<file path="src/rtl/btn_cond_pkg.sv">
// Shared definitions for the push-button conditioner: channel indices and
// the ADJUST auto-repeat state encoding.
package btn_cond_pkg;

  localparam int unsigned CH_MODE   = 0;
  localparam int unsigned CH_SELECT = 1;
  localparam int unsigned CH_ADJUST = 2;
  localparam int unsigned NUM_CH    = 3;

  typedef enum logic [1:0] {
    ST_IDLE   = 2'd0,
    ST_DELAY  = 2'd1,
    ST_REPEAT = 2'd2
  } rep_state_e;

endpackage

</file>
<file path="src/rtl/btn_cond_debounce.sv">
// One button channel: two-flop synchroniser, debounce counter and the
// debounced level, plus a combinational released->pressed edge flag.
module btn_debounce #(
  parameter int unsigned DEB_CNT = 500000
) (
  input  logic clk,
  input  logic rst_n,
  input  logic btn_n,
  output logic pressed,
  output logic rise
);

  localparam int unsigned      CW       = $clog2(DEB_CNT);
  localparam logic [CW-1:0]    CNT_LAST = CW'(DEB_CNT - 1);

  logic          sync1_q, sync1_d;
  logic          sync2_q, sync2_d;
  logic          stable_q, stable_d;
  logic          prev_q, prev_d;
  logic [CW-1:0] cnt_q, cnt_d;

  always_comb begin
    sync1_d  = btn_n;
    sync2_d  = sync1_q;
    stable_d = stable_q;
    cnt_d    = cnt_q;
    prev_d   = stable_q;
    // stable_q holds the pressed sense, sync2_q the raw active-low sense
    if (~sync2_q == stable_q) begin
      cnt_d = '0;
    end else if (cnt_q == CNT_LAST) begin
      stable_d = ~sync2_q;
      cnt_d    = '0;
    end else begin
      cnt_d = cnt_q + 1'b1;
    end
  end

  always_ff @(posedge clk) begin
    if (!rst_n) begin
      sync1_q  <= 1'b1;
      sync2_q  <= 1'b1;
      stable_q <= 1'b0;
      prev_q   <= 1'b0;
      cnt_q    <= '0;
    end else begin
      sync1_q  <= sync1_d;
      sync2_q  <= sync2_d;
      stable_q <= stable_d;
      prev_q   <= prev_d;
      cnt_q    <= cnt_d;
    end
  end

  assign pressed = stable_q;
  assign rise    = stable_q & ~prev_q;

endmodule

</file>
<file path="src/rtl/btn_cond.sv">
// Button conditioner: debounces MODE/SELECT/ADJUST and emits registered
// single-cycle pulses; ADJUST auto-repeats while held.
module btn_cond
  import btn_cond_pkg::*;
#(
  parameter int unsigned DEB_CNT    = 500000,
  parameter int unsigned REP_DELAY  = 25000000,
  parameter int unsigned REP_PERIOD = 5000000
) (
  input  logic       CLK,
  input  logic       RST,
  input  logic [2:0] BTN_N,
  output logic       MODE,
  output logic       SELECT,
  output logic       ADJUST,
  output logic [2:0] PRESSED
);

  localparam int unsigned   DW = $clog2(REP_DELAY);
  localparam int unsigned   PW = $clog2(REP_PERIOD);
  localparam int unsigned   RW = (DW > PW) ? DW : PW;
  localparam logic [RW-1:0] DELAY_LAST  = RW'(REP_DELAY - 1);
  localparam logic [RW-1:0] PERIOD_LAST = RW'(REP_PERIOD - 1);

  logic [NUM_CH-1:0] pressed;
  logic [NUM_CH-1:0] rise;

  for (genvar g = 0; g < NUM_CH; g++) begin : g_ch
    btn_debounce #(.DEB_CNT(DEB_CNT)) u_deb (
      .clk     (CLK),
      .rst_n   (RST),
      .btn_n   (BTN_N[g]),
      .pressed (pressed[g]),
      .rise    (rise[g])
    );
  end

  rep_state_e    state_q, state_d;
  logic [RW-1:0] rcnt_q, rcnt_d;
  logic          mode_q, mode_d;
  logic          select_q, select_d;
  logic          adjust_q, adjust_d;

  always_comb begin
    state_d  = state_q;
    rcnt_d   = rcnt_q;
    adjust_d = 1'b0;
    mode_d   = rise[CH_MODE];
    select_d = rise[CH_SELECT];
    // a debounced release wins over any repeat pulse due in the same cycle
    if (!pressed[CH_ADJUST]) begin
      state_d = ST_IDLE;
      rcnt_d  = '0;
    end else begin
      case (state_q)
        ST_IDLE: begin
          if (rise[CH_ADJUST]) begin
            adjust_d = 1'b1;
            state_d  = ST_DELAY;
            rcnt_d   = '0;
          end
        end
        ST_DELAY: begin
          if (rcnt_q == DELAY_LAST) begin
            adjust_d = 1'b1;
            state_d  = ST_REPEAT;
            rcnt_d   = '0;
          end else begin
            rcnt_d = rcnt_q + 1'b1;
          end
        end
        ST_REPEAT: begin
          if (rcnt_q == PERIOD_LAST) begin
            adjust_d = 1'b1;
            rcnt_d   = '0;
          end else begin
            rcnt_d = rcnt_q + 1'b1;
          end
        end
        default: begin
          state_d = ST_IDLE;
          rcnt_d  = '0;
        end
      endcase
    end
  end

  always_ff @(posedge CLK) begin
    if (!RST) begin
      state_q  <= ST_IDLE;
      rcnt_q   <= '0;
      mode_q   <= 1'b0;
      select_q <= 1'b0;
      adjust_q <= 1'b0;
    end else begin
      state_q  <= state_d;
      rcnt_q   <= rcnt_d;
      mode_q   <= mode_d;
      select_q <= select_d;
      adjust_q <= adjust_d;
    end
  end

  assign MODE    = mode_q;
  assign SELECT  = select_q;
  assign ADJUST  = adjust_q;
  assign PRESSED = pressed;

endmodule

</file>
<file path="config.mk">
export PLATFORM = ihp-sg13g2
export DESIGN_NAME = btn_cond
export DESIGN_NICKNAME = d
export VERILOG_FILES = /design/src/rtl/btn_cond_pkg.sv /design/src/rtl/btn_cond_debounce.sv /design/src/rtl/btn_cond.sv
export SDC_FILE = /design/constraint.sdc
export NUM_CORES = 1
export LEC_CHECK = 0
export BUFFER_PORTS_ARGS = -buffer_cell sg13g2_buf_2
export CORE_MARGIN = 22
export CORE_UTILIZATION = 45
export CTS_CLUSTER_DIAMETER = 100
export DETAILED_ROUTE_END_ITERATION = 8
export HOLD_SLACK_MARGIN = 0.08
export PLACE_DENSITY = 0.73
export SYNTH_ARGS = -nofsm -noshare
export SYNTH_HDL_FRONTEND = slang
export SYNTH_SLANG_ARGS = --single-unit
</file>
<file path="constraint.sdc">
create_clock -name CLK -period 1.48 [get_ports CLK]
set_input_delay 0.148 -clock CLK [delete_from_list [all_inputs] [get_ports CLK]]
set_output_delay 0.148 -clock CLK [all_outputs]
set_load 0.01 [all_outputs]
</file>
==> reports/metrics.cfg <==
[route]
wirelength_mm=12.2
route.metal4.wl_um=297
ant_nets=0
wl_metal2_mm=6.98
dr.pass1.iters=4
dr.first_iter.drc_count=151
vias_per_cell=5.50
wl_per_cell_um=19.0
wl_metal3_mm=4.90
routed-via-count=3531
drc=0

[floorplanning]
fp.dieH_um=185
dieWidth_um=185
row_count=37
nWellTaps=0
boundaryPins=11
dieArea_mm2=0.0343
start_util=0.455
core_area_mm2=0.0197

[clocking]
clock_path_buffers=2
clock_sinks=99
clk_latency_ns=0.30
cts_buffers=17
cts_tree=built
post-cts-setup-buffers=0
cts_htree_levels=4
root_buffer=buf_8
clk_pin_slew_ns=0.03

[placement]
port_buffers=10
hpwl_mm=9.13
dp_cells=606
place_ws_ns=0.140
placed_cell_area_mm2=0.00961
gp_congestion=0.475

[timing]
setup_ws_ns=0.123
setup_viol=0
rsz0062_at_grt=false
finClkSkew_ns=0.00349
period_needed_ns=1.36
worst_pin_slew_ns=0.382
hold_violations=0
max_slew_margin=0.848
finalCritPeriodShare=0.917
fin_tns_setup_ns=0
drv_slew=0
drv_fanout=1
timing.fmax_ghz=0.737

[worst_setup_path]
crit_type=flop to flop
cp_max_fo=5
r2r_cells=5
r2r-end=ADJUST
regToRegSetupSlack_ns=0.12
startpoint_type=flop
r2r_start=rcnt_q[19]
end_kind=flop
crit_arrival_ns=1.50
required_ns=1.62

[global_routing]
track_usage=0.0503
grt_pass1_wl_mm=20.1
overflow=0
antenna_found_initial=0
grt_max_degree=17
grt_pass1_vias=3523

[power]
power.leakage_nw=621
internal_power_mw=5.28
p_switching_uw=834
max-vdd-ir-drop_mv=10.5
p_clk_frac=0.398
seq_power_share=0.592
pwr-share-comb=0.010
swShare=0.136
power_density_mw_per_mm2=581

[synthesis]
synthesis.instances=508
synth_top_area_cell=dfrbpq_1
ys_warn_count=1
synth.distinct_cells=32
ys.flop_type=dfrbpq_1
seq_area_frac_synth=0.541
netlist_top_cells_area=dfrbpq_1 (54%), xnor2_1 (7.9%), nor2_1 (6.3%), xor2_1 (4.7%), nand2_1 (2.6%)
synth-seq-cells=99
synth_top_area_frac=0.541
syn_area_mm2=0.00896
avgSynthCellArea_um2=17.6

[worst_hold_path]
min_from=g_ch[1].u_deb.prev_q
whs_endpoint=SELECT
hold_class=flop to flop
hold_depth=1

[finish]
final_cell_area_mm2=0.0105
fill_cells=1072
layout_common_cells=dfrbpq_1 (99), tiehi (99), nor2_1 (78)
drive_above_1_share=0.0498
fin_cells=642
nNetsFinal=636
area_growth_pct=17.5
n_antenna_cell=0
final_core_util=0.535

[job]
cap_violations=0

[status]
failed_checks=max-fanout violations
status=complete, but fails checks

[worst max-delay path, stage by stage (launching register included)]
cell and delay [ns]:
dfrbpq_1 0.23, nand4_1 0.23, nor4_1 0.23, nand4_1 0.19, buf_1 0.13, a221oi_1 0.19
[sequential cells by signal, summed over array words and instances (netlist names)]
name,cells
g_ch.u_deb.sync2_q,3
g_ch.u_deb.cnt_q,57
g_ch.u_deb.pressed,3
g_ch.u_deb.sync1_q,3
state_q,2
g_ch.u_deb.prev_q,3
ADJUST,1
rcnt_q,25
SELECT,1
MODE,1
[power by group through the flow]
stage	logic (mW)	clock network, mW	registers (mW)
after floorplan	0.0472	0	3.65
after global placement	0.0484	0	3.65
after CTS	0.0589	2.49	3.62
final	0.0626	2.43	3.62
after detailed placement	0.0495	0	3.65
after global routing	0.0728	2.58	3.62
[worst max path at each step]
stage | startpoint | end
2_1_floorplan | rcnt_q[4] | rcnt_q[17]
3_3_place_gp | rcnt_q[20] | ADJUST
6_report | rcnt_q[19] | ADJUST
3_5_place_dp | g_ch[1].u_deb.cnt_q[0] | g_ch[1].u_deb.cnt_q[18]
5_1_grt | rcnt_q[20] | ADJUST
4_1_cts | g_ch[1].u_deb.cnt_q[0] | g_ch[1].u_deb.cnt_q[16]
[cell usage after synthesis (all sizes together) (9+ instances only)]
| cell type | instances |
|---|---|
| or2 | 9 |
| nor3 | 25 |
| nand2b | 12 |
| nand4 | 19 |
| nor4 | 22 |
| nand2 | 32 |
| xor2 | 29 |
| xnor2 | 49 |
| buf | 31 |
| nor2 | 79 |
| nand3 | 23 |
| dfrbpq | 99 |
| inv | 23 |
[kinds of logic (layout without fill, tap and decap cells)]
logic type	Yosys count	in the layout	share of synthesized area
DFF	99	99	0.541
other	1	99	0.000810
AOI/OAI and AO/OA	21	21	0.0239
buffers and inverters	54	90	0.0484
muxes	1	1	0.00203
xor gates and xnor gates	78	78	0.126
and+or+nand+nor	254	254	0.257
[metrics by stage]
step | hold WS (ns) | power (mW)
after floorplan | 0.214 | 3.70
after global placement | 0.218 | 3.70
after detailed placement | 0.220 | 3.70
after CTS | 0.228 | 6.16
after global routing | 0.233 | 6.27
final | 0.224 | 6.11
[per-layer routing]
layer	global-route usage	vias up	share of wire
Metal4	0	0	0.024
Metal5	0	-	0
Metal1	-	1939	-
Metal3	0.0741	72	0.40
Metal2	0.134	1520	0.57
[layout make-up]
cell class                 instances  area (um2)  share of cell area
timing repair buffer              37         343              0.0326
tie                               99         719              0.0683
clock buffer                      17         749              0.0712
inverter                          23         125              0.0119
clock inverter                    13        70.8             0.00672
multi-input combinational        354        3670               0.349
sequential                        99        4850               0.461
[timing repair]
action,CTS,global route
setup endpoints to repair,0,0
hold buffers,6,0
resized for setup,0,0
hold endpoints to repair,5,0
No activity file was read; power rests on OpenSTA's default activity.
